--- src/rtl/alu_input_sequencer_if.sv ---
// Valid/ready bus carrying one captured ALU operation (operands plus op-code).
// The master issues the request and the ALU (slave) accepts it.
interface alu_input_sequencer_if #(
  parameter int DATA_W = 8
);
  logic [DATA_W-1:0] a;
  logic [DATA_W-1:0] b;
  logic [3:0]        op_code;
  logic              op_valid;
  logic              op_ready;

  modport master (
    output a,
    output b,
    output op_code,
    output op_valid,
    input  op_ready
  );

  modport slave (
    input  a,
    input  b,
    input  op_code,
    input  op_valid,
    output op_ready
  );
endinterface

--- src/rtl/alu_input_sequencer.sv ---
// Basys3 front-end: synchronises and debounces the buttons, keeps a bit-toggled op-code,
// and issues exactly one captured ALU operation per execute press over valid/ready.
module alu_input_sequencer #(
  parameter int DEBOUNCE_CYCLES = 1000000,
  parameter int CNT_W           = 20,
  parameter int DATA_W          = 8
) (
  input  logic                  clk,
  input  logic                  reset,
  input  logic [2*DATA_W-1:0]   sw,
  input  logic [3:0]            btn_op,
  input  logic                  btn_exec,
  alu_input_sequencer_if.master alu,
  output logic [3:0]            op_sel,
  output logic                  busy
);
  localparam int NBTN = 5;
  localparam int EXEC = 4;
  localparam logic [CNT_W-1:0] CNT_MAX = CNT_W'(DEBOUNCE_CYCLES - 1);

  typedef enum logic [1:0] {
    S_IDLE     = 2'd0,
    S_ISSUE    = 2'd1,
    S_WAIT_REL = 2'd2
  } state_t;

  logic [NBTN-1:0]   w_btn_raw;
  logic [NBTN-1:0]   r_sync1;
  logic [NBTN-1:0]   r_sync2;
  logic [NBTN-1:0]   r_stable;
  logic [NBTN-1:0]   r_stable_d;
  logic [NBTN-1:0]   w_rise;
  logic [CNT_W-1:0]  r_cnt [NBTN];
  state_t            r_state;
  state_t            w_state_nxt;
  logic              w_capture;
  logic [DATA_W-1:0] r_a;
  logic [DATA_W-1:0] r_b;
  logic [3:0]        r_op_code;
  logic [3:0]        r_op_sel;
  logic              r_op_valid;
  logic              r_busy;

  assign w_btn_raw = {btn_exec, btn_op};
  assign w_rise    = r_stable & ~r_stable_d;

  // Two-flop synchroniser, debounce counters and the delayed stable level for edge detect
  always_ff @(posedge clk or posedge reset) begin
    if (reset) begin
      r_sync1    <= '0;
      r_sync2    <= '0;
      r_stable   <= '0;
      r_stable_d <= '0;
      for (int i = 0; i < NBTN; i++) begin
        r_cnt[i] <= '0;
      end
    end else begin
      r_sync1    <= w_btn_raw;
      r_sync2    <= r_sync1;
      r_stable_d <= r_stable;
      for (int i = 0; i < NBTN; i++) begin
        if (r_sync2[i] == r_stable[i]) begin
          r_cnt[i] <= '0;
        end else if (r_cnt[i] == CNT_MAX) begin
          r_stable[i] <= ~r_stable[i];
          r_cnt[i]    <= '0;
        end else begin
          r_cnt[i] <= r_cnt[i] + CNT_W'(1);
        end
      end
    end
  end

  // Live op-code: each debounced op button press inverts its bit, in any state
  always_ff @(posedge clk or posedge reset) begin
    if (reset) begin
      r_op_sel <= 4'b0000;
    end else begin
      r_op_sel <= r_op_sel ^ w_rise[3:0];
    end
  end

  // Next-state logic; exec rises outside IDLE are ignored
  always_comb begin
    w_state_nxt = r_state;
    w_capture   = 1'b0;
    case (r_state)
      S_IDLE: begin
        if (w_rise[EXEC]) begin
          w_state_nxt = S_ISSUE;
          w_capture   = 1'b1;
        end else begin
          w_state_nxt = S_IDLE;
        end
      end
      S_ISSUE: begin
        if (alu.op_ready) begin
          w_state_nxt = S_WAIT_REL;
        end else begin
          w_state_nxt = S_ISSUE;
        end
      end
      S_WAIT_REL: begin
        if (!r_stable[EXEC]) begin
          w_state_nxt = S_IDLE;
        end else begin
          w_state_nxt = S_WAIT_REL;
        end
      end
      default: begin
        w_state_nxt = S_IDLE;
      end
    endcase
  end

  // State register, operand snapshot and registered handshake/status outputs
  always_ff @(posedge clk or posedge reset) begin
    if (reset) begin
      r_state    <= S_IDLE;
      r_a        <= '0;
      r_b        <= '0;
      r_op_code  <= 4'b0000;
      r_op_valid <= 1'b0;
      r_busy     <= 1'b0;
    end else begin
      r_state    <= w_state_nxt;
      r_op_valid <= (w_state_nxt == S_ISSUE);
      r_busy     <= (w_state_nxt != S_IDLE);
      if (w_capture) begin
        r_a       <= sw[2*DATA_W-1:DATA_W];
        r_b       <= sw[DATA_W-1:0];
        r_op_code <= r_op_sel;
      end
    end
  end

  assign alu.a        = r_a;
  assign alu.b        = r_b;
  assign alu.op_code  = r_op_code;
  assign alu.op_valid = r_op_valid;
  assign op_sel       = r_op_sel;
  assign busy         = r_busy;
endmodule
--- src/flat_wrapper.sv ---
// flat-port wrapper written by rule: the top's interface ports become plain ports
module alu_input_sequencer_flat 
#(
  parameter int DEBOUNCE_CYCLES = 1000000,
  parameter int CNT_W           = 20,
  parameter int DATA_W          = 8
)
  (clk, reset, sw, btn_op, btn_exec, op_sel, busy, alu_a, alu_b, alu_op_code, alu_op_valid, alu_op_ready);
  alu_input_sequencer_if #(.DATA_W(DATA_W)) alu_i ();
  input  logic clk;
  input  logic reset;
  input  logic [2*DATA_W-1:0] sw;
  input  logic [3:0] btn_op;
  input  logic btn_exec;
  output logic [3:0] op_sel;
  output logic busy;
  output wire logic [$bits(alu_i.a)-1:0] alu_a;
  output wire logic [$bits(alu_i.b)-1:0] alu_b;
  output wire logic [$bits(alu_i.op_code)-1:0] alu_op_code;
  output wire logic [$bits(alu_i.op_valid)-1:0] alu_op_valid;
  input wire logic [$bits(alu_i.op_ready)-1:0] alu_op_ready;
  assign alu_a = alu_i.a;
  assign alu_b = alu_i.b;
  assign alu_op_code = alu_i.op_code;
  assign alu_op_valid = alu_i.op_valid;
  assign alu_i.op_ready = alu_op_ready;
  alu_input_sequencer #(.DEBOUNCE_CYCLES(DEBOUNCE_CYCLES), .CNT_W(CNT_W), .DATA_W(DATA_W)) u_core (.clk(clk), .reset(reset), .sw(sw), .btn_op(btn_op), .btn_exec(btn_exec), .alu(alu_i), .op_sel(op_sel), .busy(busy));
endmodule
--- config.mk ---
export PLATFORM = ihp-sg13g2
export DESIGN_NAME = alu_input_sequencer_flat
export DESIGN_NICKNAME = d
export VERILOG_FILES = /design/src/rtl/alu_input_sequencer_if.sv /design/src/rtl/alu_input_sequencer.sv /design/src/flat_wrapper.sv
export SDC_FILE = /design/constraint.sdc
export NUM_CORES = 1
export LEC_CHECK = 0
export ABC_CLOCK_PERIOD_IN_PS = 2750
export BUFFER_PORTS_ARGS = -buffer_cell sg13g2_buf_4
export CAP_MARGIN = 25
export CORE_MARGIN = 20
export CORE_UTILIZATION = 53
export CTS_CLUSTER_DIAMETER = 40
export DETAILED_ROUTE_END_ITERATION = 10
export PLACE_DENSITY_LB_ADDON = 0.1
export SLEW_MARGIN = 20
export SYNTH_ARGS = -nofsm -noshare
export SYNTH_HDL_FRONTEND = slang
export SYNTH_SLANG_ARGS = --single-unit
--- constraint.sdc ---
create_clock -name clk -period 2.75 [get_ports clk]
set_input_delay 0.275 -clock clk [delete_from_list [all_inputs] [get_ports clk]]
set_output_delay 0.275 -clock clk [all_outputs]
set_load 0.01 [all_outputs]
==> results.toml, run 1 <==
[worst_setup_path]
crit_arrival_ps = 1670
critPathRequiredTime_ps = 2980
reg2reg_slack_ps = 1310
cp-end-kind = "flip-flop"
r2r_end = "u_core.r_cnt[98]"
r2r-start = "u_core.r_cnt[81]"
reg2reg_depth = 6
path_class = "reg2reg"
cp_max_fo = 7
cp-start-kind = "flip-flop"

[synthesis]
seq_area_frac_synth = 0.605
ys_types = 28
avgSynthCellArea_um2 = 20.3
synth_warnings = 1
synth-seq-cells = 147
syn_area_um2 = 11900
syn_nets = 611
syn_inst = 587

[routing]
wl_metal3_um = 7630
viasPerCell = 6.09
topRoutingLayerUsed = "Metal4"
wl_metal4_um = 186
routedWlPerCell_um = 24.5
drt_wl_total_um = 17300
drc = 0
antenna_left = 0
dr.pass1.iters = 5
initialDrtViolationCount = 224
wl_metal2_um = 9490
via_count = 4307

[sta]
drv_fanout = 1
setup_viol = 0
timing.final.crit_share = 0.524
rsz0062_at_grt = "no"
timing.fmax_mhz = 694
slew_viol_final = 0
worst_pin_slew_ps = 390
relSlewSlack = 0.844
finalHoldViolCount = 0
clock_skew_ps = 3.47
fin_setup_tns_ps = 0
finalWorstPathRequiredPeriod_ps = 1440

[clock_tree]
cts.sinks = 147
clk_transition_reported_paths_ps = 20
cts_buffers = 49
clockBufferDepth = 3
clk_latency_ps = 370
cts_root_buf = "buf_8"
cts.htree.levels = 5
ctsHoldBuffers = 5
cts.repair.resized = 0
cts_tree = "done"
postCtsSetupBuffers = 0

[floorplanning]
die-width_um = 190
tap-cell-count = 0
start_util = 0.555
design.die.area_um2 = 36000
ios = 50
rows = 38
core_um2 = 21400
die_h_um = 190

[worst_hold_path]
min_to = "u_core.r_state[0]"
min_delay_path_depth = 2
hp-start = "alu_op_ready"
hold_class = "in2reg"

[placement]
place_congestion = 0.540
port_buffers = 49
dp_hpwl_um = 12400

[power]
power_leakage_nw = 551
p_total_mw = 5.52
ir_worst_vdd_mv = 5.46
powerDensity_nw_per_um2 = 387

[cells_and_area]
fin_nets = 720
mostFrequentLayoutCells = "dfrbpq_1 (147), nor2_1 (96), xor2_1 (55), buf_4 (49), xnor2_1 (47)"
n_antenna_cell = 0
postLayoutCoreUtil = 0.665
layout-drive-gt1-share = 0.156
layout_commonest_cell = "dfrbpq_1"
areaGrowthSynthToFinish_pct = 19.8
fillers = 981

[job]
cap_violations = 0

[global_routing]
grt_pass1_vias = 4651
grt_pass1_wl_um = 28800
gr-total-overflow = 0
grt_max_degree = 17
antenna_found_initial = 0
track_usage = 0.0672

[outcome]
violations = "fanout limit"
outcome = "finished with violations"
## per-stage QoR
step	instance area, µm²	hold WS [ps]	instances	setup WS (ps)
6_report	14300	75.4	707	1310
2_1_floorplan	11900	184	587	988
3_5_place_dp	12600	184	640	1330
5_1_grt	14300	53.0	707	1210
3_3_place_gp	12600	185	640	1420
4_1_cts	14300	51.6	707	1330
## critical path, cell delays in order (launching register included)
cell	delay, ps
dfrbpq_1	210
nand4_1	320
nor3_2	200
buf_1	170
nand4_1	160
xor2_1	140
nor3_1	100
## logic make-up (layout without fill, tap and decap cells)
| logic type | after synthesis | in the layout | share of synthesized area |
|---|---|---|---|
| compound gates | 5 | 5 | 0.00381 |
| xor+xnor | 102 | 102 | 0.124 |
| buf+inv | 43 | 163 | 0.0278 |
| flops | 147 | 147 | 0.605 |
| mux | 25 | 25 | 0.0381 |
| simple gates | 265 | 265 | 0.201 |
## how the worst max path moves through the flow
stage | start | to | slack (ps) | depth (start not counted)
6_report | u_core.r_cnt[81] | u_core.r_cnt[98] | 1310 | 6
5_1_grt | u_core.r_cnt[80] | u_core.r_cnt[98] | 1210 | 6
4_1_cts | u_core.r_cnt[80] | u_core.r_cnt[98] | 1330 | 6
3_5_place_dp | u_core.r_cnt[80] | u_core.r_cnt[98] | 1330 | 6
3_3_place_gp | reset | u_core.r_stable_d[4] | 1420 | 5
2_1_floorplan | reset | u_core.alu.a[0] | 990 | 1
## per-layer routing
| metal | up-vias | global-route usage |
|---|---|---|
| Metal4 | 0 | 0 |
| Metal5 | - | 0 |
| Metal3 | 40 | 0.108 |
| Metal2 | 1956 | 0.167 |
| Metal1 | 2311 | - |
## state kept, by name (all words and copies together) (netlist names)
name / cells
u_core.r_state: 2
u_core.alu.op_code: 4
u_core.r_sync1: 5
u_core.alu.b: 8
u_core.r_stable_d: 5
u_core.alu.a: 8
u_core.r_cnt: 100
u_core.op_sel: 4
u_core.busy: 1
u_core.r_sync2: 5
u_core.r_stable: 5
## Yosys cell counts
library cell	count	area, µm²
or3_1	1	12.7
nor3_1	12	109
nor3_2	1	16.3
and3_1	1	12.7
and2_1	6	54.4
nand3_1	24	218
buf_2	7	63.5
o21ai_1	3	27.2
nor4_1	13	142
nor2_2	4	43.5
nor2_1	96	697
or2_1	2	18.1
inv_1	15	81.6
nand2b_1	10	90.7
nor2b_1	5	45.4
or4_1	1	14.5
mux2_1	25	454
nor4_2	5	109
buf_8	2	47.2
nand2_1	38	276
buf_1	19	138
nand3b_1	2	25.4
a21oi_1	2	18.1
dfrbpq_1	147	7200
nand4_1	37	403
xor2_1	55	798
xnor2_1	47	682
and4_1	7	102
## report_power, final
part / switching (mW) / internal, mW
Sequential: 0.0188 / 2.92
Clock: 0.729 / 1.74
Combinational: 0.0598 / 0.0520
Total: 0.808 / 4.71
## final cells by class
type                            instances  area (µm²)  area share
Inverter                               15        83.5     0.00586
Clock inverter                         13        70.8     0.00496
Timing Repair Buffer                   86        1030      0.0720
Clock buffer                           49        1500       0.106
Multi-Input combinational cell        397        4370       0.306
Sequential cell                       147        7200       0.505
Power figures use the tool's default switching activity.
==> run 2: changes to the inputs <==
- ABC_CLOCK_PERIOD_IN_PS: 2750 -> 1400
- CORE_UTILIZATION: 53 -> 55
- clock period: 2.75 -> 1.4 ns (I/O delays scaled with it)
==> results.toml, run 2 (synthesized netlist as in run 1, its figures left out) <==
[sta]
slew_viol_final = 0
drv_fanout = 1
finalWorstPathRequiredPeriod_ps = 1340
timing.fmax_mhz = 747
worst_pin_slew_ps = 343
setup_ws_ps = 60.7
finalHoldViolCount = 0
relSlewSlack = 0.863
setup_viol = 0
timing.final.crit_share = 0.957
clock_skew_ps = 13.8

[floorplanning]
core_um2 = 21100
start_util = 0.564
die-width_um = 187
design.die.area_um2 = 35000
ios = 50
die_h_um = 187
tap-cell-count = 0
rows = 38

[cells_and_area]
fin_nets = 751
fin_area_um2 = 14700
layout-drive-gt1-share = 0.154
final-instance-count-excl-fill = 738
postLayoutCoreUtil = 0.696
layout_commonest_cell = "dfrbpq_1"
areaGrowthSynthToFinish_pct = 23.4
n_antenna_cell = 0
mostFrequentLayoutCells = "dfrbpq_1 (147), nor2_1 (96), xor2_1 (55), buf_4 (49), xnor2_1 (47)"
regMostFlops = "u_core.r_cnt"
largest_reg_flops = 100

[routing]
wl_metal4_um = 90
initialDrtViolationCount = 154
viasPerCell = 5.99
wl_metal3_um = 7420
antenna_left = 0
drt_wl_total_um = 17700
via_count = 4422
topRoutingLayerUsed = "Metal4"
dr.pass1.iters = 5
wl_metal2_um = 10100
routedWlPerCell_um = 23.9
drc = 0

[placement]
place_inst = 654
dp_hpwl_um = 12400
port_buffers = 49
dp_slack_ps = 101
placed_cell_area_um2 = 12700
place_congestion = 0.471

[worst_hold_path]
hold_class = "in2async"

[clock_tree]
clk_latency_ps = 370
cts.htree.levels = 5
clockBufferDepth = 3
cts_root_buf = "buf_8"
clk_transition_reported_paths_ps = 30
cts_tree = "done"
cts.sinks = 147
cts_buffers = 49

[worst_setup_path]
max_stage_delay_ps = 330
crit_arrival_ps = 1590
cp_max_fo = 6
cp-end-kind = "flip-flop"
r2r_end = "u_core.r_cnt[17]"
reg2reg_depth = 5
path_class = "reg2reg"
cp-start-kind = "flip-flop"
worstPathCellList = "nand4_1 -> nor4_2 -> nand4_1 -> xor2_1 -> nor2_2"
cp_slowest_cell = "nor4_2"
critPathRequiredTime_ps = 1650
reg2reg_slack_ps = 60
r2r-start = "u_core.r_cnt[1]"
crit_top_cell = "nand4_1"

[global_routing]
grt_max_degree = 17
gr-total-overflow = 0
grt_pass1_wl_um = 29000
track_usage = 0.0711
antenna_found_initial = 0
grt_pass1_vias = 4700

[job]
cap_violations = 0

[outcome]
outcome = "finished with violations"
violations = "fanout limit"

[power]
ir_worst_vdd_mv = 14.7
powerDensity_nw_per_um2 = 742
power_leakage_nw = 521
-- run 2: cell count changes in the layout (fill, tap and decap cells not counted) --
cell,before,now
buf_8,33,35
nor4_1,13,12
dlygate4sd3_1,5,22
inv_4,0,1
inv_2,1,0
buf_1,31,42
nor4_2,5,6
buf_2,1,2
-- run 2: per-stage QoR --
step	hold WS (ps)	TNS (ps)	total power [mW]
floorplan	172	0	5.93
global placement	184	0	6.03
detailed placement	186	0	6.04
CTS	53.2	0	10.9
global route	62.1	-152	11.2
finish	72.0	0	10.9
-- run 2: power by group --
part	internal, mW	switching (mW)
Sequential	5.74	0.0385
Combinational	0.135	0.126
Clock	3.41	1.44
Total	9.28	1.60
-- run 2: cell type report --
class                   count  area [µm²]
multi-input cells         397        4380
clock buffers              49        1500
repair buffers            117        1440
inverters                  15        87.1
flip-flops and latches    147        7200
clock inverters            13        70.8
fillers                   891        6420
-- run 2: worst max-delay path: cells and delay by family, from the launching register on --
kind / cells / cell delay, ps
xor+xnor: 1 / 140
flops: 1 / 220
simple gates: 4 / 860
-- run 2: how the worst max path moves through the flow --
stage	end	depth (start not counted)	start
6_report	u_core.r_cnt[17]	5	u_core.r_cnt[1]
5_1_grt	u_core.r_cnt[19]	5	u_core.r_cnt[1]
4_1_cts	u_core.r_cnt[13]	5	u_core.r_cnt[1]
3_5_place_dp	u_core.r_cnt[13]	5	u_core.r_cnt[0]
3_3_place_gp	u_core.r_cnt[13]	5	u_core.r_cnt[0]
2_1_floorplan	u_core.r_cnt[57]	6	u_core.r_cnt[40]
-- run 2: timing repair --
action | CTS | global route
setup endpoints to repair | 0 | 3
setup buffers | 0 | 0
gates resized for setup | 0 | 1
hold buffers | 22 | 0
hold endpoints to repair | 23 | 0
-- run 2: layer usage --
layer,vias to the layer above,track usage
Metal4,0,0
Metal3,27,0.108
Metal5,-,0
Metal1,2383,-
Metal2,2012,0.186
==> run 3: changes to the inputs <==
- CORE_ASPECT_RATIO: default -> 1.1
- CORE_UTILIZATION: 55 -> 28
- CTS_CLUSTER_SIZE: default -> 8
==> results.toml, run 3 (synthesized netlist as in run 1, its figures left out) <==
[sta]
timing.fmax_mhz = 800
clock_skew_ps = 4.97
finalHoldViolCount = 0
finalWorstPathRequiredPeriod_ps = 1250
worst_pin_slew_ps = 287
timing.final.crit_share = 0.893
setup_ws_ps = 149
drv_fanout = 1
slew_viol_final = 0
relSlewSlack = 0.886
setup_viol = 0

[clock_tree]
cts.htree.levels = 5
clk_transition_reported_paths_ps = 30
cts.sinks = 147
cts_root_buf = "buf_8"
clk_latency_ps = 370
cts_tree = "done"
clockBufferDepth = 3
cts_buffers = 49

[power]
powerDensity_nw_per_um2 = 737
ir_worst_vdd_mv = 49.0
power_leakage_nw = 1760
p_total_mw = 10.9

[worst_setup_path]
cp-start-kind = "flip-flop"
critical_path_depth = 6
cp_max_fo = 6
worst-path-buf-inv = 1
cp-end-kind = "flip-flop"
critPathRequiredTime_ps = 1640
reg2reg_slack_ps = 150
worstPathCellList = "nand4_1 -> buf_1 -> nor4_2 -> nand2_1 -> or3_1 -> a21oi_1"
reg2reg_depth = 6
cp_slowest_cell = "nor4_2"
path_class = "reg2reg"
crit_arrival_ps = 1490
startpoint = "u_core.r_cnt[20]"
r2r_end = "u_core.r_cnt[39]"
crit_path_end = "u_core.r_cnt[39]"
r2r-start = "u_core.r_cnt[20]"
critPathTopFamily = "simple AND/OR/NAND/NOR gates"
max_stage_delay_ps = 240

[routing]
viasPerCell = 5.83
initialDrtViolationCount = 119
antenna_left = 0
dr.pass1.iters = 4
via_count = 4387
routedWlPerCell_um = 24.8
drc = 0
drt_wl_total_um = 18700

[cells_and_area]
n_antenna_cell = 0
fin_area_um2 = 14800
mostFrequentLayoutCells = "dfrbpq_1 (147), nor2_1 (96), xor2_1 (55), buf_1 (53), buf_4 (51)"
layout-drive-gt1-share = 0.157
fin_nets = 766
final-instance-count-excl-fill = 753
areaGrowthSynthToFinish_pct = 24.3
multi_input_area_um2 = 4380
layout_commonest_cell = "dfrbpq_1"
largest_reg_flops = 100
postLayoutCoreUtil = 0.356
ff_latch_area_um2 = 7200
regMostFlops = "u_core.r_cnt"
fillers = 2627

[placement]
place_congestion = 0.475
dp_slack_ps = 85.0
placed_cell_area_um2 = 12800
dp_hpwl_um = 13500
port_buffers = 49
place_inst = 667

[outcome]
violations = "fanout limit"
outcome = "finished with violations"

[global_routing]
track_usage = 0.0436
grt_pass1_wl_um = 30700
antenna_found_initial = 0
grt_max_degree = 17
grt_pass1_vias = 4714
gr-total-overflow = 0

[worst_hold_path]
hold_class = "in2async"

[floorplanning]
core_um2 = 41600
start_util = 0.286
die-width_um = 237
die_h_um = 256
ios = 50
tap-cell-count = 0
design.die.area_um2 = 60600
rows = 56

[job]
cap_violations = 0
-- run 3: cell count changes in the layout (fill, tap and decap cells not counted) --
| cell | delta |
|---|---|
| buf_1 | +11 |
| buf_2 | +3 |
| buf_4 | +2 |
| buf_8 | -1 |
-- run 3: worst min-delay path, stage by stage --
cell	delay, ps
buf_4	60
inv_4	60
buf_4	130
-- run 3: power breakdown --
part	internal, mW	switching (mW)
clock network	3.41	1.46
registers	5.74	0.0388
logic	0.136	0.125
total	9.29	1.62
-- run 3: routing by layer --
layer   routed length, µm  share of wire  track usage
Metal4                 69         0.0037            0
Metal2              10300           0.55        0.110
Metal3               8300           0.44       0.0688
Metal5                  0              0            0
-- run 3: cell type report --
class / count / share of cell area
clock buffer: 49 / 0.102
clock inverter: 13 / 0.00478
inverter: 15 / 0.00589
multi-input combinational: 397 / 0.296
sequential: 147 / 0.487
timing repair buffer: 132 / 0.105
-- run 3: metrics by stage --
| step | setup TNS (ps) | hold slack [ps] |
|---|---|---|
| 4_1_cts | 0 | 122 |
| 2_1_floorplan | 0 | 172 |
| 3_3_place_gp | 0 | 185 |
| 6_report | 0 | 131 |
| 5_1_grt | -13.1 | 134 |
| 3_5_place_dp | 0 | 186 |
-- run 3: worst min path at each step --
stage	startpoint	end	slack [ps]
finish	reset	u_core.r_cnt[3]	130
global route	reset	u_core.r_cnt[4]	130
CTS	reset	u_core.r_cnt[67]	120
detailed placement	u_core.r_sync1[4]	u_core.r_sync2[4]	190
global placement	u_core.r_sync1[4]	u_core.r_sync2[4]	190
floorplan	btn_op[0]	u_core.r_sync1[0]	170
-- run 3: repair_timing --
| item | CTS | global route |
|---|---|---|
| gates resized for setup | 0 | 2 |
| endpoints found under the setup margin | 0 | 6 |
| setup buffers | 0 | 2 |
| endpoints found under the hold margin | 23 | 0 |
| hold buffers | 22 | 0 |
